Note: the PDK is modified. The flow below ran on ASAP7 with modified .lib files, in which the cells' delays, pin capacitances and power were randomly rescaled. The results are therefore not those of the original ASAP7. The other PDK files (.lef, .gds, wire RC) are unchanged.

**src/rtl/chao_ranging_ctrl.sv**
```systemverilog
// Ultrasonic ranging sequencer: trigger pulse, echo timing, divider-free cm conversion.
// Optional CHAO_AVG_EN: dist_cm becomes the mean of the last four valid results.
module chao_ranging_ctrl #(
    parameter int TRIG_CYCLES    = 500,
    parameter int US_DIV         = 50,
    parameter int CM_US          = 58,
    parameter int TIMEOUT_CYCLES = 1_500_000,
    parameter int PERIOD_CYCLES  = 3_000_000,
    parameter int DIST_W         = 16
) (
    input  logic              clk,
    input  logic              rst_n,
    input  logic              en,
    input  logic              echo,
    output logic              trig,
    output logic              busy,
    output logic [DIST_W-1:0] dist_cm,
    output logic              valid,
    output logic              timeout
);

    localparam int PER_W = $clog2(PERIOD_CYCLES + 1);
    localparam int TO_W  = $clog2(TIMEOUT_CYCLES + 1);
    localparam int US_W  = $clog2(US_DIV + 1);
    localparam int SUB_W = $clog2(CM_US + 1);

    localparam logic [PER_W-1:0]  TRIG_END = PER_W'(TRIG_CYCLES - 1);
    localparam logic [PER_W-1:0]  PER_END  = PER_W'(PERIOD_CYCLES - 1);
    localparam logic [PER_W-1:0]  PER_MAX  = '1;
    localparam logic [TO_W-1:0]   TO_END   = TO_W'(TIMEOUT_CYCLES - 1);
    localparam logic [TO_W-1:0]   TO_MAX   = '1;
    localparam logic [US_W-1:0]   US_END   = US_W'(US_DIV - 1);
    localparam logic [SUB_W-1:0]  SUB_END  = SUB_W'(CM_US - 1);
    localparam logic [DIST_W-1:0] DIST_MAX = '1;

    typedef enum logic [2:0] {
        S_IDLE      = 3'd0,
        S_TRIG      = 3'd1,
        S_WAIT_ECHO = 3'd2,
        S_MEASURE   = 3'd3,
        S_HOLDOFF   = 3'd4
    } state_t;

    state_t state_reg, state_next;

    logic              echo_meta_reg, echo_sync_reg, echo_prev_reg;
    logic              echo_rise, echo_fall;
    logic [PER_W-1:0]  period_cnt_reg;
    logic [TO_W-1:0]   to_cnt_reg;
    logic [US_W-1:0]   us_cnt_reg;
    logic [SUB_W-1:0]  sub_cnt_reg;
    logic [DIST_W-1:0] cm_cnt_reg, cm_cnt_next;
    logic              us_tick, cm_tick;
    logic              trig_done, period_done, to_hit;
    logic              meas_done, meas_abort;
    logic              enter_trig, enter_wait, enter_meas;
    logic [DIST_W-1:0] dist_cm_reg;
    logic              valid_reg, timeout_reg;

    // Echo pin is asynchronous to clk: two flops for metastability, a third for edge detection.
    always_ff @(posedge clk or negedge rst_n) begin
        if (!rst_n) begin
            echo_meta_reg <= 1'b0;
            echo_sync_reg <= 1'b0;
            echo_prev_reg <= 1'b0;
        end else begin
            echo_meta_reg <= echo;
            echo_sync_reg <= echo_meta_reg;
            echo_prev_reg <= echo_sync_reg;
        end
    end

    assign echo_rise = echo_sync_reg & ~echo_prev_reg;
    assign echo_fall = ~echo_sync_reg & echo_prev_reg;

    assign trig_done   = (period_cnt_reg >= TRIG_END);
    assign period_done = (period_cnt_reg >= PER_END);
    assign to_hit      = (to_cnt_reg >= TO_END);

    always_ff @(posedge clk or negedge rst_n) begin
        if (!rst_n) begin
            state_reg <= S_IDLE;
        end else begin
            state_reg <= state_next;
        end
    end

    always_comb begin
        state_next = state_reg;
        case (state_reg)
            S_IDLE: begin
                if (en) state_next = S_TRIG;
            end
            S_TRIG: begin
                if (trig_done) state_next = S_WAIT_ECHO;
            end
            S_WAIT_ECHO: begin
                if (echo_rise)   state_next = S_MEASURE;
                else if (to_hit) state_next = S_HOLDOFF;
            end
            S_MEASURE: begin
                if (echo_fall || to_hit) state_next = S_HOLDOFF;
            end
            S_HOLDOFF: begin
                if (period_done) state_next = en ? S_TRIG : S_IDLE;
            end
            default: state_next = S_IDLE;
        endcase
    end

    always_comb begin
        trig = (state_reg == S_TRIG);
        busy = (state_reg != S_IDLE);
    end

    assign enter_trig = (state_next == S_TRIG) && (state_reg != S_TRIG);
    assign enter_wait = (state_reg == S_TRIG) && (state_next == S_WAIT_ECHO);
    assign enter_meas = (state_reg == S_WAIT_ECHO) && (state_next == S_MEASURE);
    assign meas_done  = (state_reg == S_MEASURE) && echo_fall;
    assign meas_abort = ((state_reg == S_WAIT_ECHO) || (state_reg == S_MEASURE))
                        && (state_next == S_HOLDOFF) && !meas_done;

    // The cycle that sees the falling edge still counts, so the result folds in its own tick.
    assign us_tick     = (us_cnt_reg == US_END);
    assign cm_tick     = us_tick && (sub_cnt_reg == SUB_END);
    assign cm_cnt_next = (cm_tick && (cm_cnt_reg != DIST_MAX)) ? cm_cnt_reg + 1'b1 : cm_cnt_reg;

    always_ff @(posedge clk or negedge rst_n) begin
        if (!rst_n) begin
            period_cnt_reg <= '0;
            to_cnt_reg     <= '0;
            us_cnt_reg     <= '0;
            sub_cnt_reg    <= '0;
            cm_cnt_reg     <= '0;
        end else begin
            if (enter_trig) begin
                period_cnt_reg <= '0;
            end else if ((state_reg != S_IDLE) && (period_cnt_reg != PER_MAX)) begin
                period_cnt_reg <= period_cnt_reg + 1'b1;
            end

            if (enter_wait) begin
                to_cnt_reg <= '0;
            end else if (((state_reg == S_WAIT_ECHO) || (state_reg == S_MEASURE))
                         && (to_cnt_reg != TO_MAX)) begin
                to_cnt_reg <= to_cnt_reg + 1'b1;
            end

            if (enter_meas) begin
                us_cnt_reg  <= '0;
                sub_cnt_reg <= '0;
                cm_cnt_reg  <= '0;
            end else if (state_reg == S_MEASURE) begin
                us_cnt_reg <= us_tick ? '0 : us_cnt_reg + 1'b1;
                if (us_tick) begin
                    sub_cnt_reg <= (sub_cnt_reg == SUB_END) ? '0 : sub_cnt_reg + 1'b1;
                end
                cm_cnt_reg <= cm_cnt_next;
            end
        end
    end

    always_ff @(posedge clk or negedge rst_n) begin
        if (!rst_n) begin
            timeout_reg <= 1'b0;
        end else begin
            timeout_reg <= meas_abort;
        end
    end

`ifdef CHAO_AVG_EN
    logic [DIST_W-1:0] win_reg [4];
    logic              primed_reg;
    logic              avg_pend_reg;
    logic [DIST_W+1:0] win_sum;

    always_comb begin
        win_sum = '0;
        for (int i = 0; i < 4; i++) begin
            win_sum = win_sum + {2'b00, win_reg[i]};
        end
    end

    // First result after reset seeds the whole window so the mean starts at that sample.
    always_ff @(posedge clk or negedge rst_n) begin
        if (!rst_n) begin
            for (int i = 0; i < 4; i++) begin
                win_reg[i] <= '0;
            end
            primed_reg   <= 1'b0;
            avg_pend_reg <= 1'b0;
            dist_cm_reg  <= '0;
            valid_reg    <= 1'b0;
        end else begin
            avg_pend_reg <= meas_done;
            valid_reg    <= avg_pend_reg;
            if (meas_done) begin
                primed_reg <= 1'b1;
                win_reg[0] <= cm_cnt_next;
                for (int i = 1; i < 4; i++) begin
                    win_reg[i] <= primed_reg ? win_reg[i-1] : cm_cnt_next;
                end
            end
            if (avg_pend_reg) begin
                dist_cm_reg <= win_sum[DIST_W+1:2];
            end
        end
    end
`else
    always_ff @(posedge clk or negedge rst_n) begin
        if (!rst_n) begin
            dist_cm_reg <= '0;
            valid_reg   <= 1'b0;
        end else begin
            valid_reg <= meas_done;
            if (meas_done) begin
                dist_cm_reg <= cm_cnt_next;
            end
        end
    end
`endif

    assign dist_cm = dist_cm_reg;
    assign valid   = valid_reg;
    assign timeout = timeout_reg;

endmodule

```
**config.mk**
```make
export PLATFORM = asap7
export DESIGN_NAME = chao_ranging_ctrl
export DESIGN_NICKNAME = d
export VERILOG_FILES = /design/src/rtl/chao_ranging_ctrl.sv
export SDC_FILE = /design/constraint.sdc
export NUM_CORES = 1
export LEC_CHECK = 0
export BUFFER_PORTS_ARGS = -buffer_cell BUFx2_ASAP7_75t_R
export CORE_MARGIN = 0.75
export CORE_UTILIZATION = 44
export CORNER = TC
export DETAILED_ROUTE_END_ITERATION = 10
export PLACE_DENSITY = 0.58
export SLEW_MARGIN = 20
export SYNTH_ARGS = -nofsm -noshare
export SYNTH_HDL_FRONTEND = slang
export SYNTH_SLANG_ARGS = --single-unit
export TC_NLDM_LIB_FILES = /design/modified/asap7sc7p5t_AO_RVT_TT_nldm_211120.lib /design/modified/asap7sc7p5t_INVBUF_RVT_TT_nldm_220122.lib /design/modified/asap7sc7p5t_OA_RVT_TT_nldm_211120.lib /design/modified/asap7sc7p5t_SIMPLE_RVT_TT_nldm_211120.lib /design/modified/asap7sc7p5t_SEQ_RVT_TT_nldm_220123.lib
export TNS_END_PERCENT = 100
```
**constraint.sdc**
```tcl
# times in ps, capacitances in fF
create_clock -name clk -period 350 [get_ports clk]
set_input_delay 0 -clock clk [delete_from_list [all_inputs] [get_ports clk]]
set_output_delay 0 -clock clk [all_outputs]
set_load 5 [all_outputs]
```
**asap7_excerpts/config.mk**
```make
# From asap7/config.mk (excerpt)
# A value set with ?= is a default, which the design's own settings replace.
export DONT_USE_CELLS          = *x1p*_ASAP7* *xp*_ASAP7*
export DONT_USE_CELLS          += SDF* ICG*
export IO_PLACER_H             ?= M4
export IO_PLACER_V             ?= M5
export MIN_ROUTING_LAYER       ?= M2
export MIN_CLK_ROUTING_LAYER   ?= M4
export MAX_ROUTING_LAYER       ?= M7
```
**asap7_excerpts/tech.lef**
```lef
# From asap7/lef/asap7_tech_1x_201209.lef (excerpt)
LAYER M1
  TYPE ROUTING ;
  DIRECTION VERTICAL ;
  PITCH 0.036 ;
  WIDTH 0.018 ;
END M1
LAYER M2
  TYPE ROUTING ;
  DIRECTION HORIZONTAL ;
  WIDTH 0.018 ;
  PITCH 0.045 0.036 ;
END M2
LAYER M3
  TYPE ROUTING ;
  DIRECTION VERTICAL ;
  PITCH 0.036 ;
  WIDTH 0.018 ;
END M3
LAYER M4
  TYPE ROUTING ;
  DIRECTION HORIZONTAL ;
  PITCH 0.048 ;
  WIDTH 0.024 ;
END M4
LAYER M5
  TYPE ROUTING ;
  DIRECTION VERTICAL ;
  PITCH 0.048 ;
  WIDTH 0.024 ;
END M5
LAYER M6
  TYPE ROUTING ;
  DIRECTION HORIZONTAL ;
  PITCH 0.064 ;
  WIDTH 0.032 ;
END M6
LAYER M7
  TYPE ROUTING ;
  DIRECTION VERTICAL ;
  PITCH 0.064 ;
  WIDTH 0.032 ;
  TYPE ROUTING ;
  DIRECTION VERTICAL ;
END M7
# From asap7/lef/asap7sc7p5t_28_R_1x_220121a.lef (excerpt)
SITE asap7sc7p5t
  CLASS CORE ;
  SIZE 0.054 BY 0.270 ;
END asap7sc7p5t
```
**asap7_excerpts/setRC.tcl**
```tcl
# From asap7/setRC.tcl (excerpt)
# kohm/um and fF/um, for estimates until the routed wires are extracted.
set_layer_rc -layer M2 -resistance 4.62311E-02 -capacitance 1.84542E-01
set_layer_rc -layer M3 -resistance 3.63251E-02 -capacitance 1.53955E-01
set_layer_rc -layer M4 -resistance 2.03083E-02 -capacitance 1.89434E-01
set_layer_rc -layer M5 -resistance 1.93005E-02 -capacitance 1.71593E-01
set_layer_rc -layer M6 -resistance 1.18619E-02 -capacitance 1.76146E-01
set_layer_rc -layer M7 -resistance 1.25311E-02 -capacitance 1.47030E-01
set_wire_rc -signal -resistance 3.23151E-02 -capacitance 1.73323E-01
set_wire_rc -clock -resistance 5.13971E-02 -capacitance 1.44549E-01
```
**asap7_excerpts/modified/cells.lib**
```liberty
/* modified .lib (not the original values) */
/* An excerpt, not the whole library; the values are the modified ones that the flow read. It holds,
   for a selection of cell families, the type with the most instances after synthesis of run 1. Some
   cells of the worst setup path after layout of run 1 are included. Some of that path's arcs have
   their delay table, with only the index points near the path's slews and loads. The other tables
   are samples, cut to their first index points. All files have the units and conditions of the
   first. Other cells, attributes and tables are omitted. */
/* /design/modified/asap7sc7p5t_AO_RVT_TT_nldm_211120.lib (modified) */
library (asap7sc7p5t_AO_RVT_TT_nldm_211120) {
  delay_model : table_lookup;
  capacitive_load_unit (1,ff);
  leakage_power_unit : "1pW";
  time_unit : "1ps";
  voltage_unit : "1V";
  nom_voltage : 0.7;
  lu_table_template (delay_template_7x7_x1) {
    variable_1 : input_net_transition;
    variable_2 : total_output_net_capacitance;
  }
  cell (AO21x1_ASAP7_75t_R) {
    area : 0.08748;
    leakage_power () {
      value : 132.253;
    }
    pin (Y) {
      direction : output;
      function : "(A1 * A2) + (B)";
      max_capacitance : 46.08;
      timing () {
        related_pin : "A1";
        timing_sense : positive_unate;
        timing_type : combinational;
        cell_rise (delay_template_7x7_x1) {
          index_1 ("5, 10, 20");
          index_2 ("0.72, 1.44, 2.88");
          values ( \
            "12.2848, 14.696, 19.0774", \
            "13.1011, 15.5111, 19.8885", \
            "14.6005, 17.0131, 21.3994" \
          );
        }
      }
    }
    pin (A1) {
      direction : input;
      capacitance : 0.44482;
    }
    pin (A2) {
      direction : input;
      capacitance : 0.456016;
    }
    pin (B) {
      direction : input;
      capacitance : 0.45659;
    }
  }
}
/* /design/modified/asap7sc7p5t_INVBUF_RVT_TT_nldm_220122.lib (modified) */
library (asap7sc7p5t_INVBUF_RVT_TT_nldm_211120) {
  lu_table_template (delay_template_7x7_x1) {
    variable_1 : input_net_transition;
    variable_2 : total_output_net_capacitance;
  }
  cell (BUFx2_ASAP7_75t_R) {
    area : 0.0729;
    leakage_power () {
      value : 88.6769;
    }
    pin (Y) {
      direction : output;
      function : "A";
      max_capacitance : 92.16;
    }
    pin (A) {
      direction : input;
      capacitance : 0.438109;
    }
  }
  cell (BUFx6f_ASAP7_75t_R) {
    area : 0.1458;
    pin (Y) {
      direction : output;
      function : "A";
      max_capacitance : 184.32;
      timing () {
        related_pin : "A";
        timing_sense : positive_unate;
        timing_type : combinational;
        cell_fall (delay_template_7x7_x1) {
          index_1 ("40, 80");
          index_2 ("5.76, 11.52");
          values ( \
            "39.9631, 45.2263", \
            "51.453, 56.9358" \
          );
        }
      }
    }
    pin (A) {
      direction : input;
      capacitance : 0.986353;
    }
  }
  cell (INVx1_ASAP7_75t_R) {
    area : 0.04374;
    leakage_power () {
      value : 57.2979;
    }
    pin (Y) {
      direction : output;
      function : "!A";
      max_capacitance : 46.08;
      timing () {
        related_pin : "A";
        timing_sense : negative_unate;
        timing_type : combinational;
        cell_rise (delay_template_7x7_x1) {
          index_1 ("5, 10");
          index_2 ("0.72, 1.44, 2.88");
          values ( \
            "7.04529, 10.0381, 15.887", \
            "8.87335, 11.8482, 17.6592" \
          );
        }
      }
    }
    pin (A) {
      direction : input;
      capacitance : 0.60133;
    }
  }
}
/* /design/modified/asap7sc7p5t_OA_RVT_TT_nldm_211120.lib (modified) */
library (asap7sc7p5t_OA_RVT_TT_nldm_211120) {
  lu_table_template (delay_template_7x7_x1) {
    variable_1 : input_net_transition;
    variable_2 : total_output_net_capacitance;
  }
  power_lut_template (power_template_7x7_x1) {
    variable_1 : input_transition_time;
    variable_2 : total_output_net_capacitance;
  }
  cell (OA211x2_ASAP7_75t_R) {
    area : 0.11664;
    pin (Y) {
      direction : output;
      function : "(A1 * B * C) + (A2 * B * C)";
      max_capacitance : 92.16;
      timing () {
        related_pin : "A1";
        timing_sense : positive_unate;
        timing_type : combinational;
        cell_fall (delay_template_7x7_x1) {
          index_1 ("10, 20");
          index_2 ("1.44, 2.88, 5.76");
          values ( \
            "39.8135, 44.5711, 52.2607", \
            "42.648, 47.4308, 55.1482" \
          );
        }
      }
    }
    pin (A1) {
      direction : input;
      capacitance : 0.458806;
    }
    pin (A2) {
      direction : input;
      capacitance : 0.485894;
    }
    pin (B) {
      direction : input;
      capacitance : 0.370183;
    }
    pin (C) {
      direction : input;
      capacitance : 0.380187;
    }
  }
  cell (OAI21x1_ASAP7_75t_R) {
    area : 0.11664;
    leakage_power () {
      value : 165.3;
    }
    pin (Y) {
      direction : output;
      function : "(!A1 * !A2) + (!B)";
      max_capacitance : 46.08;
      internal_power () {
        related_pin : "B";
        when : "(!A1 * A2)";
        rise_power (power_template_7x7_x1) {
          index_1 ("5, 10");
          index_2 ("0.72, 1.44");
          values ( \
            "0.370617, 0.374598", \
            "0.359822, 0.367031" \
          );
        }
      }
    }
    pin (A1) {
      direction : input;
      capacitance : 1.04566;
    }
    pin (A2) {
      direction : input;
      capacitance : 0.895347;
    }
    pin (B) {
      direction : input;
      capacitance : 1.17565;
    }
  }
}
/* /design/modified/asap7sc7p5t_SIMPLE_RVT_TT_nldm_211120.lib (modified) */
library (asap7sc7p5t_SIMPLE_RVT_TT_nldm_211120) {
  lu_table_template (delay_template_7x7_x1) {
    variable_1 : input_net_transition;
    variable_2 : total_output_net_capacitance;
  }
  power_lut_template (power_template_7x7_x1) {
    variable_1 : input_transition_time;
    variable_2 : total_output_net_capacitance;
  }
  cell (AND2x2_ASAP7_75t_R) {
    area : 0.08748;
    pin (Y) {
      direction : output;
      function : "(A * B)";
      max_capacitance : 92.16;
      timing () {
        related_pin : "A";
        timing_sense : positive_unate;
        timing_type : combinational;
        cell_fall (delay_template_7x7_x1) {
          index_1 ("10, 20, 40");
          index_2 ("1.44, 2.88");
          values ( \
            "22.1595, 25.4528", \
            "25.928, 29.1021", \
            "32.7014, 35.9669" \
          );
        }
      }
    }
    pin (A) {
      direction : input;
      capacitance : 0.473659;
    }
    pin (B) {
      direction : input;
      capacitance : 0.515796;
    }
  }
  cell (AND3x1_ASAP7_75t_R) {
    area : 0.08748;
    leakage_power () {
      value : 77.5852;
    }
    pin (Y) {
      direction : output;
      function : "(A * B * C)";
      max_capacitance : 46.08;
    }
    pin (A) {
      direction : input;
      capacitance : 0.57796;
    }
    pin (B) {
      direction : input;
      capacitance : 0.541955;
    }
    pin (C) {
      direction : input;
      capacitance : 0.541244;
    }
  }
  cell (NAND2x1_ASAP7_75t_R) {
    area : 0.08748;
    leakage_power () {
      value : 80.2872;
    }
    pin (Y) {
      direction : output;
      function : "(!A) + (!B)";
      max_capacitance : 46.08;
      timing () {
        related_pin : "A";
        timing_sense : negative_unate;
        timing_type : combinational;
        cell_rise (delay_template_7x7_x1) {
          index_1 ("5, 10, 20");
          index_2 ("0.72, 1.44, 2.88");
          values ( \
            "9.96202, 12.8076, 18.3579", \
            "11.6088, 14.5478, 20.0796", \
            "15.1207, 18.0043, 23.6046" \
          );
        }
      }
    }
    pin (A) {
      direction : input;
      capacitance : 0.930772;
    }
    pin (B) {
      direction : input;
      capacitance : 0.930911;
    }
  }
  cell (NOR2x1_ASAP7_75t_R) {
    area : 0.08748;
    leakage_power () {
      value : 68.9328;
    }
    pin (Y) {
      direction : output;
      function : "(!A * !B)";
      max_capacitance : 46.08;
      timing () {
        related_pin : "A";
        timing_sense : negative_unate;
        timing_type : combinational;
        cell_rise (delay_template_7x7_x1) {
          index_1 ("5, 10");
          index_2 ("0.72, 1.44");
          values ( \
            "9.02126, 11.7484", \
            "10.4828, 13.2314" \
          );
        }
      }
    }
    pin (A) {
      direction : input;
      capacitance : 0.901224;
    }
    pin (B) {
      direction : input;
      capacitance : 0.915462;
    }
  }
  cell (OR3x1_ASAP7_75t_R) {
    area : 0.08748;
    leakage_power () {
      value : 120.52;
    }
    pin (Y) {
      direction : output;
      function : "(A) + (B) + (C)";
      max_capacitance : 46.08;
      timing () {
        related_pin : "C";
        timing_sense : positive_unate;
        timing_type : combinational;
        cell_fall (delay_template_7x7_x1) {
          index_1 ("10, 20, 40");
          index_2 ("0.72, 1.44");
          values ( \
            "23.5499, 26.4633", \
            "25.2416, 28.151", \
            "28.2288, 31.1669" \
          );
        }
      }
      internal_power () {
        related_pin : "C";
        rise_power (power_template_7x7_x1) {
          index_1 ("5, 10, 20");
          index_2 ("0.72, 1.44");
          values ( \
            "0.105292, 0.109698", \
            "0.10141, 0.105734", \
            "0.0973694, 0.10075" \
          );
        }
      }
    }
    pin (A) {
      direction : input;
      capacitance : 0.414056;
    }
    pin (B) {
      direction : input;
      capacitance : 0.387143;
    }
    pin (C) {
      direction : input;
      capacitance : 0.387344;
    }
  }
  cell (TIEHIx1_ASAP7_75t_R) {
    area : 0.04374;
    leakage_power () {
      value : 0.499795;
    }
    pin (H) {
      direction : output;
      function : "1";
    }
  }
  cell (XOR2x2_ASAP7_75t_R) {
    area : 0.16038;
    leakage_power () {
      value : 258.439;
    }
    pin (Y) {
      direction : output;
      function : "(A * !B) + (!A * B)";
      max_capacitance : 92.16;
      timing () {
        related_pin : "A";
        timing_sense : positive_unate;
        timing_type : combinational;
        when : "!B";
        cell_rise (delay_template_7x7_x1) {
          index_1 ("5, 10");
          index_2 ("1.44, 2.88, 5.76");
          values ( \
            "17.246, 20.1708, 25.1835", \
            "18.1491, 21.072, 26.0846" \
          );
        }
      }
    }
    pin (A) {
      direction : input;
      capacitance : 0.865587;
    }
    pin (B) {
      direction : input;
      capacitance : 0.913709;
    }
  }
}
/* /design/modified/asap7sc7p5t_SEQ_RVT_TT_nldm_220123.lib (modified) */
library (asap7sc7p5t_SEQ_RVT_TT_nldm_220123) {
  lu_table_template (delay_template_7x7) {
    variable_1 : input_net_transition;
    variable_2 : total_output_net_capacitance;
  }
  power_lut_template (passive_power_template_7x1) {
    variable_1 : input_transition_time;
  }
  cell (DFFASRHQNx1_ASAP7_75t_R) {
    area : 0.37908;
    leakage_power () {
      value : 320.296;
    }
    pin (QN) {
      direction : output;
      function : "IQN";
      max_capacitance : 46.08;
      timing () {
        related_pin : "CLK";
        timing_sense : non_unate;
        timing_type : rising_edge;
        cell_fall (delay_template_7x7) {
          index_1 ("20, 40");
          index_2 ("0.72, 1.44, 2.88");
          values ( \
            "55.6636, 61.3204, 70.137", \
            "61.1519, 66.8154, 75.6347" \
          );
        }
      }
    }
    pin (CLK) {
      direction : input;
      capacitance : 0.407351;
      internal_power () {
        when : "(!D * !RESETN * !SETN * !QN)";
        rise_power (passive_power_template_7x1) {
          index_1 ("5, 10");
          values ( \
            "0.304396, 0.301083" \
          );
        }
      }
    }
    pin (D) {
      direction : input;
      capacitance : 0.494278;
    }
    pin (RESETN) {
      direction : input;
      capacitance : 0.651015;
    }
    pin (SETN) {
      direction : input;
      capacitance : 0.949916;
    }
    ff (IQN,IQNN) {
      clear : "!SETN";
      clocked_on : "CLK";
      next_state : "!D";
      preset : "!RESETN";
    }
  }
}
```
# results with the modified .lib
The excerpt's cells in the synthesized netlist of run 1
- instances and area (cell ; count ; total area (um^2)):
    DFFASRHQNx1 ; 95 ; 36.013
    INVx1 ; 58 ; 2.537
    OR3x1 ; 46 ; 4.024
    AO21x1 ; 43 ; 3.762
    AND3x1 ; 38 ; 3.324
    OAI21x1 ; 33 ; 3.849
    AND2x2 ; 29 ; 2.537
    BUFx2 ; 26 ; 1.895
    NAND2x1 ; 22 ; 1.925
    NOR2x1 ; 15 ; 1.312
    XOR2x2 ; 12 ; 1.925
    OA211x2 ; 11 ; 1.283
    BUFx6f ; 1 ; 0.146
    TIEHIx1 ; 1 ; 0.044
    other types (18) ; 126 ; 14.026
    all cells ; 556 ; 78.601

Worst setup path after layout of run 1, arc by arc
With extracted wires. A load is pins plus wire; the timer also models wire resistance, so a delay can differ from the table's value at that load.
- kind: flip-flop to flip-flop
- launch clock arrival: 87.9 ps
- arcs (cell ; arc ; transitions ; input wire delay (ps) ; input slew (ps) ; output load (fF) ; cell delay (ps)):
    DFFASRHQNx1 ; CLK to QN ; rise to fall ; 0.0 ; 34.9 ; 2.15 ; 69.7
    OR4x1 ; D to Y ; fall to fall ; 0.1 ; 32.5 ; 2.64 ; 41.3
    OR3x1 ; C to Y ; fall to fall ; 0.2 ; 22.8 ; 1.09 ; 27.1
    OA211x2 ; A1 to Y ; fall to fall ; 0.1 ; 12.2 ; 1.65 ; 41.1
    OA31x2 ; A3 to Y ; fall to fall ; 0.2 ; 19.6 ; 1.08 ; 32.4
    OR4x1 ; C to Y ; fall to fall ; 0.1 ; 14.4 ; 6.92 ; 50.9
    BUFx6f ; A to Y ; fall to fall ; 1.0 ; 47.2 ; 9.54 ; 45.0
    AND2x2 ; A to Y ; fall to fall ; 1.5 ; 24.2 ; 0.58 ; 25.5
- arrival time: 424.2 ps
- required time: 435.6 ps
- path slack: 11.4 ps

# results with the modified .lib
==> results of run 1 <==
cell type report:
type                            count  area share
Sequential cell                    95       0.402
Tie cell                           95      0.0464
Clock inverter                      4     0.00309
Tap cell                           98      0.0319
Multi-Input combinational cell    367       0.414
Clock buffer                       11      0.0200
Inverter                           59      0.0290
Timing Repair Buffer               58      0.0538
cells in the mapped netlist, types with 2 or more instances:
cell,count
AND4x1_ASAP7_75t_R,9
AND2x2_ASAP7_75t_R,29
AO21x1_ASAP7_75t_R,43
INVx1_ASAP7_75t_R,58
NOR3x1_ASAP7_75t_R,5
AND3x1_ASAP7_75t_R,38
OA211x2_ASAP7_75t_R,11
AND3x2_ASAP7_75t_R,2
NAND2x1_ASAP7_75t_R,22
OR2x2_ASAP7_75t_R,22
OR4x1_ASAP7_75t_R,25
AND5x1_ASAP7_75t_R,3
OAI22x1_ASAP7_75t_R,2
OAI21x1_ASAP7_75t_R,33
OR5x1_ASAP7_75t_R,9
XNOR2x2_ASAP7_75t_R,9
DFFASRHQNx1_ASAP7_75t_R,95
BUFx2_ASAP7_75t_R,26
BUFx3_ASAP7_75t_R,6
OR3x1_ASAP7_75t_R,46
XOR2x2_ASAP7_75t_R,12
OA21x2_ASAP7_75t_R,17
NOR2x1_ASAP7_75t_R,15
AOI21x1_ASAP7_75t_R,11
worst paths after layout:
| path | startpoint | endpoint | slack (ps) |
|---|---|---|---|
| max reg2reg | period_cnt_reg[3]$_DFFE_PN0P_ | period_cnt_reg[4]$_DFFE_PN0P_ | 11 |
| min reg2reg | echo_meta_reg$_DFF_PN0_ | echo_sync_reg$_DFF_PN0_ | 45 |
| min in group asynchronous | rst_n | sub_cnt_reg[3]$_DFFE_PN0P_ | 24 |
| min | en | state_reg[0]$_DFF_PN0_ | 6 |
| max | period_cnt_reg[3]$_DFFE_PN0P_ | period_cnt_reg[4]$_DFFE_PN0P_ | 11 |
| max in group asynchronous | rst_n | echo_meta_reg$_DFF_PN0_ | 240 |
cell families after synthesis:
| group | synth area share |
|---|---|
| buf+inv | 0.0690 |
| xor+xnor | 0.0428 |
| other cells | 0.000556 |
| simple gates | 0.268 |
| compound gates | 0.161 |
| flops | 0.458 |
routing by layer:
metal / vias up / share of wire / track usage
M1: 2072 / - / -
M2: 3122 / 0.41 / 0.187
M3: 205 / 0.52 / 0.165
M4: 33 / 0.049 / 0.0142
M5: 0 / 0.020 / 0.0231
M6: 0 / 0 / 0
M7: - / 0 / 0
power by group:
part           switching, mW  total, mW  internal (mW)
logic                 0.0131     0.0156        0.00244
registers           0.000300      0.203          0.203
clock network         0.0999      0.194         0.0944
worst max-delay path: cells and delay by family, from the launching register on:
family | cells | cell delay (ps)
AO/OA/AOI/OAI | 2 | 73
buffers and inverters | 1 | 45
flip-flops | 1 | 70
AND/OR/NAND/NOR | 4 | 145
repair_timing:
item / 4_1_cts / 5_1_grt
resized for setup: 0 / 0
hold buffers: 9 / 2
setup endpoints to repair: 0 / 1
hold endpoints to repair: 38 / 3
==> reports/qor.yml, run 1 <==
status: "completed"
max-vdd-ir-drop_uv: 1880
finalSetupTns_ps: 0
setup_repair_after_global_routing_missed_its_margin: "false"
finClkSkew_ps: 5.89
largest_register_ffs: 22
fill_cells: 943
crit_path_cell_trace: "OR4x1, OR3x1, OA211x2, OA31x2, OR4x1, BUFx6f, AND2x2"
clock_sinks: 95
tritoncts_clock_tree: "done"
rows: 49
cts_inserted_buffers: 9
synth-async-reset-ratio: 1.00
synth_top_area_share: 0.458
clockRootBuffer: "BUFx4_ASAP7_75t_R"
via_count_of_the_first_global_routing_pass: 5034
ys_dominant_reg_cell: "DFFASRHQNx1_ASAP7_75t_R"
hold_slack_ps: 6.37
ios: 24
critPathMostFrequentCell: "OR4x1_ASAP7_75t_R"
yosys_warnings: 1
mappedNetlistArea_um2: 78.6
postSynthRegisterBits: 95
arrival_time_worst_endpoint_ps: 424
via_density_per_instance: 6.90
setup-violations-final: 0
post-route-drc-count: 0
cellPowerDensity_nw_per_um2: 4600
ff_latch_area_um2: 36.0
final.min_clock_period_ps: 339
synthesis.area_per_instance_um2: 0.141
setup.worst_path.class: "register to register"
pin_count_of_the_biggest_net_entering_global_routing: 37
wl_per_cell_um: 1.80
m2_wl_um: 584
finalWirelength_um: 1410
dp_hpwl_um: 995
first_pass_grt_wire_length_um: 2340
core-area_um2: 176
postPlaceCellArea_um2: 86.8
grt.total_usage: 0.0801
worstRegToRegCells: 7
commonest_non_fill_non_tap_cells_in_the_layout: "95 x DFFASRHQNx1_ASAP7_75t_R, 95 x TIEHIx1_ASAP7_75t_R, 58 x INVx1_ASAP7_75t_R, 46 x OR3x1_ASAP7_75t_R, 43 x AO21x1_ASAP7_75t_R"
instances_no_fill: 787
postRouteAntennaNets: 0
io_buffers: 23
mapped_cells: 556
placed_cells_incl_taps: 761
diodes: 0
netlist-cell-type-count: 32
multi_input_comb_area_um2: 37.1
wl_m4_um: 69
achievable-frequency_mhz: 2950
p_leak_nw: 71.9
ys_seq_area_frac: 0.458
via_count: 5432
crit_required_ps: 436
dieArea_um2: 221
syn_to_final_growth_pct: 14.0
worst_slew_margin_rel: 0.359
final_core_utilization: 0.508
ctsHtreeMaxLevel: 3
m3_wire_length_um: 732
drt_iter0_markers: 101
floorplan.die.height_um: 14.9
floorplan.initialDensity: 0.445
post_route_cells_drive_above_1_share: 0.257
cap_viol_max_count: 0
gp_routability_congestion: 0.564
finished_cell_area_um2: 89.6
overflow: 0
worst_hold_path.num_cells: 6
setup.worst_path.end_class: "register"
period_utilisation_layout: 0.967
crit_slowest_cell: "DFFASRHQNx1_ASAP7_75t_R"
finalHoldViolations: 0
dp_slack_ps: 17.4
cp-start-kind: "register"
power.total_mw: 0.413
tightest_slew_ps: 205
detail_route.first_pass.iterations: 4
cts_setup_buffers: 0
clock_edge_transition_at_the_registers_on_the_reported_setup_and_hold_paths_ps: 35
layout.nets: 689
cts_buffer_depth: 2
crit_path_max_incr_delay_ps: 70
crit_fanout: 13
hold_path.class: "input port to register"
synth.top_cells.by_area: "DFFASRHQNx1_ASAP7_75t_R 46%, OR3x1_ASAP7_75t_R 5.1%, OAI21x1_ASAP7_75t_R 4.9%, AO21x1_ASAP7_75t_R 4.8%, AND3x1_ASAP7_75t_R 4.2%"
setup_slack_ps: 11.4
yosys.area.top_type: "DFFASRHQNx1_ASAP7_75t_R"
insertion_delay_ps: 89
slew_viol_final: 0
die_width_um: 14.9
Note: power is estimated with default switching activity, not from simulation.
==> run 2, diff against run 1 <==
Settings changed: ABC_AREA set to 1.
Clock period 350 ps to 330 ps, I/O delays scaled along.
# results with the modified .lib
==> reports/qor.yml, run 2 <==
status: "completed"
final.min_clock_period_ps: 313  # -25.3 ps
crit_slowest_cell: "DFFASRHQNx1_ASAP7_75t_R"
ctsHtreeMaxLevel: 3  # unchanged
max-vdd-ir-drop_uv: 3680  # +96%
finalWirelength_um: 1560  # +10%
arrival_time_worst_endpoint_ps: 389  # -35 ps
syn_to_final_growth_pct: 13.4
postRouteAntennaNets: 0  # unchanged
post-route-drc-count: 0  # unchanged
cp_top_family: "simple AND/OR/NAND/NOR gates"
drt_iter0_markers: 83  # -18%
tightest_slew_ps: 94.3  # -111 ps
post-synth-top-count-cell: "INVx1_ASAP7_75t_R"
dieArea_um2: 254  # +15%
dp_hpwl_um: 1130  # +13%
final_core_utilization: 0.505  # -0.00342
synthesis.area_per_instance_um2: 0.134  # -5.2%
netlist-cell-type-count: 40  # +25%
period_utilisation_layout: 0.949  # -0.0180
postSynthRegisterBits: 95  # unchanged
wl_per_cell_um: 1.65  # -8.1%
placed_cells_incl_taps: 907  # +19%
p_leak_nw: 73.2  # +1.7%
clockRootBuffer: "BUFx4_ASAP7_75t_R"
pin_count_of_the_biggest_net_entering_global_routing: 46  # +24%
worst_slew_margin_rel: 0.705  # +0.347
power.total_mw: 1.34  # +220%
setup_slack_ps: 16.7  # +5.30 ps
floorplan.initialDensity: 0.445  # -0.000584
insertion_delay_ps: 89  # about the same
yosys.area.top_type: "DFFASRHQNx1_ASAP7_75t_R"
power.share.sequential: 0.376  # -0.116
mapped_cells: 685  # +23%
cellPowerDensity_nw_per_um2: 12800  # +180%
ys_dominant_reg_cell: "DFFASRHQNx1_ASAP7_75t_R"
core-area_um2: 206  # +17%
hold_path.class: "input port to asynchronous set/reset pin"
power_frac_comb: 0.483  # +0.445
total_switching_power_mw: 0.596  # +430%
commonest_non_fill_non_tap_cells_in_the_layout: "114 x INVx1_ASAP7_75t_R, 95 x DFFASRHQNx1_ASAP7_75t_R, 95 x TIEHIx1_ASAP7_75t_R, 90 x NOR2x1_ASAP7_75t_R, 82 x NAND2x1_ASAP7_75t_R"
finClkSkew_ps: 5.22  # -0.671 ps
switching_share: 0.447  # +0.172
synth_commonest_cells: "114 x INVx1_ASAP7_75t_R, 95 x DFFASRHQNx1_ASAP7_75t_R, 90 x NOR2x1_ASAP7_75t_R"
clock_power_share: 0.141  # -0.330
die_width_um: 15.9  # +7.2%
achievable-frequency_mhz: 3190  # +8.1%
rows: 53  # +8.2%
cap_viol_max_count: 0  # unchanged
layout.nets: 835  # +21%
cts_inserted_buffers: 9  # unchanged
via_count: 5840  # +7.5%
detail_route.first_pass.iterations: 3  # -1
floorplan.die.height_um: 15.9  # +7.2%
mostFrequentLayoutCell: "INVx1_ASAP7_75t_R"
overflow: 0  # unchanged
dp_slack_ps: 9.86  # -7.52 ps
slew_viol_final: 0  # unchanged
ys_seq_area_frac: 0.392  # -0.0658
cp-start-kind: "register"
worst-path-buf-inv: 1  # unchanged
gp_routability_congestion: 0.553  # -2.0%
via_count_of_the_first_global_routing_pass: 5557  # +10%
io_buffers: 23  # unchanged
setup.worst_path.class: "register to register"
power_report.internal_total_mw: 0.739  # +150%
setup_repair_after_global_routing_missed_its_margin: "false"
synth_top_area_share: 0.392  # -0.0658
grt.total_usage: 0.0797  # -0.000335
setup-violations-final: 0  # unchanged
yosys_warnings: 1  # unchanged
diodes: 0  # unchanged
crit_required_ps: 406  # -30 ps
mappedNetlistArea_um2: 91.8  # +17%
clock_sinks: 95  # unchanged
clock_edge_transition_at_the_registers_on_the_reported_setup_and_hold_paths_ps: 36  # about the same
post_route_cells_drive_above_1_share: 0.209  # -0.0476
via_density_per_instance: 6.20  # -10%
finalHoldViolations: 0  # unchanged
tritoncts_clock_tree: "done"
crit_path_max_incr_delay_ps: 73  # +3 ps
synth.top_cells.by_area: "DFFASRHQNx1_ASAP7_75t_R 39%, AOI21x1_ASAP7_75t_R 9.3%, NOR2x1_ASAP7_75t_R 8.6%, NAND2x1_ASAP7_75t_R 7.8%, INVx1_ASAP7_75t_R 5.4%"
ios: 24  # unchanged
largest_register_ffs: 22  # unchanged
cts_buffer_depth: 2  # unchanged
setup.worst_path.end_class: "register"
crit_path_cell_trace: "NOR2x2, NAND3x1, NOR2x2, NAND2x2, OR3x2, NOR2x1, AOI21x1, BUFx6f, XOR2x2, NOR2x1"
crit_fanout: 12  # -1
first_pass_grt_wire_length_um: 2610  # +12%
finalSetupTns_ps: 0  # unchanged
synth-async-reset-ratio: 1.00  # unchanged
instances_no_fill: 942  # +20%
[run 2: stage by stage]
step                cell area (um2)  hold WS (ps)
floorplan                      95.9         -20.5
global placement                101          11.0
detailed placement              101          11.1
CTS                             103         0.932
global route                    104          8.37
finish                          104          12.2
[run 2: path summary, 6_finish.rpt]
kind	from	endpoint	slack, ps	cells after the start
worst max-delay path	to_cnt_reg[0]$_DFFE_PN0P_	to_cnt_reg[0]$_DFFE_PN0P_	17	10
worst min-delay path	rst_n	to_cnt_reg[10]$_DFFE_PN0P_	12	5
worst max register to register	to_cnt_reg[0]$_DFFE_PN0P_	to_cnt_reg[0]$_DFFE_PN0P_	17	10
worst min register to register	echo_meta_reg$_DFF_PN0_	echo_sync_reg$_DFF_PN0_	48	1
max in group asynchronous	rst_n	period_cnt_reg[6]$_DFFE_PN0P_	275	5
min in group clk	en	state_reg[0]$_DFF_PN0_	14	6
[run 2: final cells by class]
| cell class | count | area (um2) |
|---|---|---|
| Clock buffer | 11 | 1.47 |
| Clock inverter | 5 | 0.335 |
| Fill cell | 1094 | 102 |
| Inverter | 126 | 5.83 |
| Multi-Input combinational cell | 440 | 47.5 |
| Sequential cell | 95 | 36.0 |
| Tap cell | 106 | 3.09 |
| Tie cell | 95 | 4.16 |
| Timing Repair Buffer | 64 | 5.66 |
[run 2: worst register-to-register path: stages, from the launching register on]
cell and delay [ps]:
DFFASRHQNx1_ASAP7_75t_R 73, NOR2x2_ASAP7_75t_R 19, NAND3x1_ASAP7_75t_R 22, NOR2x2_ASAP7_75t_R 22
NAND2x2_ASAP7_75t_R 20, OR3x2_ASAP7_75t_R 22, NOR2x1_ASAP7_75t_R 14, AOI21x1_ASAP7_75t_R 31
BUFx6f_ASAP7_75t_R 45, XOR2x2_ASAP7_75t_R 27, NOR2x1_ASAP7_75t_R 8
[run 2: cell families after synthesis]
group,after synthesis,share of synthesized area
buf+inv,149,0.0891
flops,95,0.392
compound gates,150,0.195
xor+xnor,29,0.0507
simple gates,261,0.272
other cells,1,0.000477
[run 2: repair_timing]
action,4_1_cts,5_1_grt
endpoints found under the hold margin,68,1
hold buffers,10,1
setup endpoints to repair,0,23
setup buffers,0,8
[run 2: routing by layer]
metal  up-vias  track usage  routed length [um]
M7           -            0                   0
M2        3293        0.191                 650
M4          28       0.0127                  79
M1        2352            -                   -
M3         167        0.163                 794
M5           0       0.0221                  31
M6           0            0                   0
[run 2: power groups by stage]
stage	clock network, mW	registers [mW]	logic [mW]
2_1_floorplan	0	0.503	0.542
4_1_cts	0.194	0.504	0.629
5_1_grt	0.206	0.509	0.689
6_report	0.189	0.502	0.645
3_5_place_dp	0	0.516	0.623
3_3_place_gp	0	0.514	0.618
==> run 3, diff against run 2 <==
Settings changed: CORE_UTILIZATION 44 to 60, PLACE_DENSITY 0.58 to 0.86.
Clock period 330 ps to 360 ps, I/O delays scaled along.
# results with the modified .lib
==> reports/qor.yml, run 3 (synthesis gave the netlist of run 2 again) <==
status: "completed"
finalHoldViolations: 0  # unchanged
power.total_mw: 1.19  # -11%
overflow: 0  # unchanged
core-area_um2: 150  # -27%
finalWirelength_um: 1450  # -6.8%
diodes: 0  # unchanged
layout.nets: 817  # -2.2%
cellPowerDensity_nw_per_um2: 11700  # -8.7%
hold_buffers: 10  # unchanged
max-vdd-ir-drop_uv: 4240  # +15%
floorplan.die.height_um: 13.9  # -13%
detail_route.first_pass.iterations: 4  # +1
cap_viol_max_count: 0  # unchanged
post-route-drc-count: 0  # unchanged
die_width_um: 13.9  # -13%
rows: 45  # -15%
clock_edge_transition_at_the_registers_on_the_reported_setup_and_hold_paths_ps: 34  # -2 ps
cts_setup_buffers: 0  # unchanged
cts_inserted_buffers: 9  # unchanged
largest_register_ffs: 22  # unchanged
grt.total_usage: 0.0974  # +0.0177
slew_viol_final: 0  # unchanged
cp-start-kind: "register"
achievable-frequency_mhz: 3010  # -5.6%
postRouteAntennaNets: 0  # unchanged
wl_per_cell_um: 1.60  # -3.3%
ctsHtreeMaxLevel: 3  # unchanged
crit_required_ps: 433  # +27 ps
first_pass_grt_wire_length_um: 2490  # -4.9%
setup_slack_ps: 28.2  # +11.5 ps
setup.worst_path.end_class: "register"
worst_slew_margin_rel: 0.605  # -0.100
syn_to_final_growth_pct: 10.9
cts_resized: 0
floorplan.initialDensity: 0.614  # +0.169
post_route_cells_drive_above_1_share: 0.192  # -0.0174
crit_fanout: 13  # +1
via_density_per_instance: 6.43  # +3.6%
period_utilisation_layout: 0.922  # -0.0277
finished_cell_area_um2: 102  # -2.3%
finClkSkew_ps: 5.82  # +0.605 ps
clockRootBuffer: "BUFx4_ASAP7_75t_R"
tightest_slew_ps: 126  # +32.1 ps
setup.worst_path.class: "register to register"
p_leak_nw: 71.0  # -3.0%
setup-violations-final: 0  # unchanged
worstRegToRegCells: 10  # unchanged
finalSetupTns_ps: 0  # unchanged
hold_slack_ps: 3.95  # -8.26 ps
tritoncts_clock_tree: "done"
startpoint: "to_cnt_reg[3]$_DFFE_PN0P_"
ios: 24  # unchanged
clock_sinks: 95  # unchanged
worst-r2r-setup-slack_ps: 28  # +11 ps
via_count_of_the_first_global_routing_pass: 5465  # -1.7%
insertion_delay_ps: 90  # about the same
dieArea_um2: 192  # -24%
final.min_clock_period_ps: 332  # +18.5 ps
drt_iter0_markers: 111  # +34%
cts_buffer_depth: 2  # unchanged
dp_hpwl_um: 1100  # -2.4%
via_count: 5834  # -0.10%
postPlaceCellArea_um2: 99.1  # -1.6%
mostFrequentLayoutCell: "INVx1_ASAP7_75t_R"
dp_slack_ps: 30.7  # +20.8 ps
commonest_non_fill_non_tap_cells_in_the_layout: "114 x INVx1_ASAP7_75t_R, 95 x DFFASRHQNx1_ASAP7_75t_R, 95 x TIEHIx1_ASAP7_75t_R, 90 x NOR2x1_ASAP7_75t_R, 82 x NAND2x1_ASAP7_75t_R"
io_buffers: 23  # unchanged
hold_path.class: "input port to asynchronous set/reset pin"
pin_count_of_the_biggest_net_entering_global_routing: 64  # +39%
gp_routability_congestion: 0.563  # +1.9%
crit-reg2reg-launch: "to_cnt_reg[3]$_DFFE_PN0P_"
regToRegEndpoint: "to_cnt_reg[9]$_DFFE_PN0P_"
arrival_time_worst_endpoint_ps: 404  # +15 ps
critPathCapture: "to_cnt_reg[9]$_DFFE_PN0P_"
setup_repair_after_global_routing_missed_its_margin: "false"
-- run 3: cell types whose count changed in the layout (fill, tap and decap cells not counted) --
cell,before,now
BUFx6f_ASAP7_75t_R,7,3
INVx2_ASAP7_75t_R,9,10
INVx5_ASAP7_75t_R,1,2
BUFx3_ASAP7_75t_R,24,10
INVx3_ASAP7_75t_R,6,3
BUFx2_ASAP7_75t_R,32,33
BUFx4f_ASAP7_75t_R,1,2
BUFx10_ASAP7_75t_R,1,0
-- run 3: report_power, final --
part / switching (mW) / total, mW / internal [mW] / leakage (nW)
combinational: 0.368 / 0.554 / 0.186 / 53.1
sequential: 0.0758 / 0.467 / 0.391 / 16.2
clock: 0.0954 / 0.171 / 0.0760 / 1.66
-- run 3: critical path, cell delays in order (launching register included) --
cell                     delay [ps]
DFFASRHQNx1_ASAP7_75t_R          76
NOR2x1_ASAP7_75t_R               25
NAND3x1_ASAP7_75t_R              22
NOR2x2_ASAP7_75t_R               21
NAND2x2_ASAP7_75t_R              16
OR3x2_ASAP7_75t_R                34
NOR2x1_ASAP7_75t_R               16
AOI21x1_ASAP7_75t_R              19
BUFx3_ASAP7_75t_R                48
OR2x2_ASAP7_75t_R                26
AOI21x1_ASAP7_75t_R               8
-- run 3: worst min-delay path by stage --
stage                     start                    endpoint  cells past startpoint
final                     rst_n  to_cnt_reg[12]$_DFFE_PN0P_                      5
after global routing      rst_n     echo_meta_reg$_DFF_PN0_                      5
after CTS                 rst_n  to_cnt_reg[12]$_DFFE_PN0P_                      5
after detailed placement  rst_n  to_cnt_reg[11]$_DFFE_PN0P_                      1
after global placement    rst_n     echo_meta_reg$_DFF_PN0_                      1
after floorplan           rst_n   cm_cnt_reg[0]$_DFFE_PN0P_                      0
-- run 3: layer usage --
layer  vias up  global-route usage  routed length [um]
M4          27              0.0194                 112
M3         262               0.211                 773
M2        3229               0.218                 538
M6           0                   0                   0
M7           -                   0                   0
M5           0              0.0246                  24
M1        2316                   -                   -
-- run 3: layout make-up --
cell class                      instances  area (um2)
Fill cell                             750        47.8
Multi-Input combinational cell        440        47.5
Sequential cell                        95        36.0
Inverter                              126        5.83
Tie cell                               95        4.16
Timing Repair Buffer                   46        3.72
Tap cell                               90        2.62
Clock buffer                           12        1.59
Clock inverter                          4       0.277
-- run 3: stage by stage --
stage | utilization | instances
floorplan | - | 779
global placement | 0.662 | 881
detailed placement | 0.662 | 881
CTS | 0.680 | 907
global route | 0.680 | 908
finish | 0.680 | 908
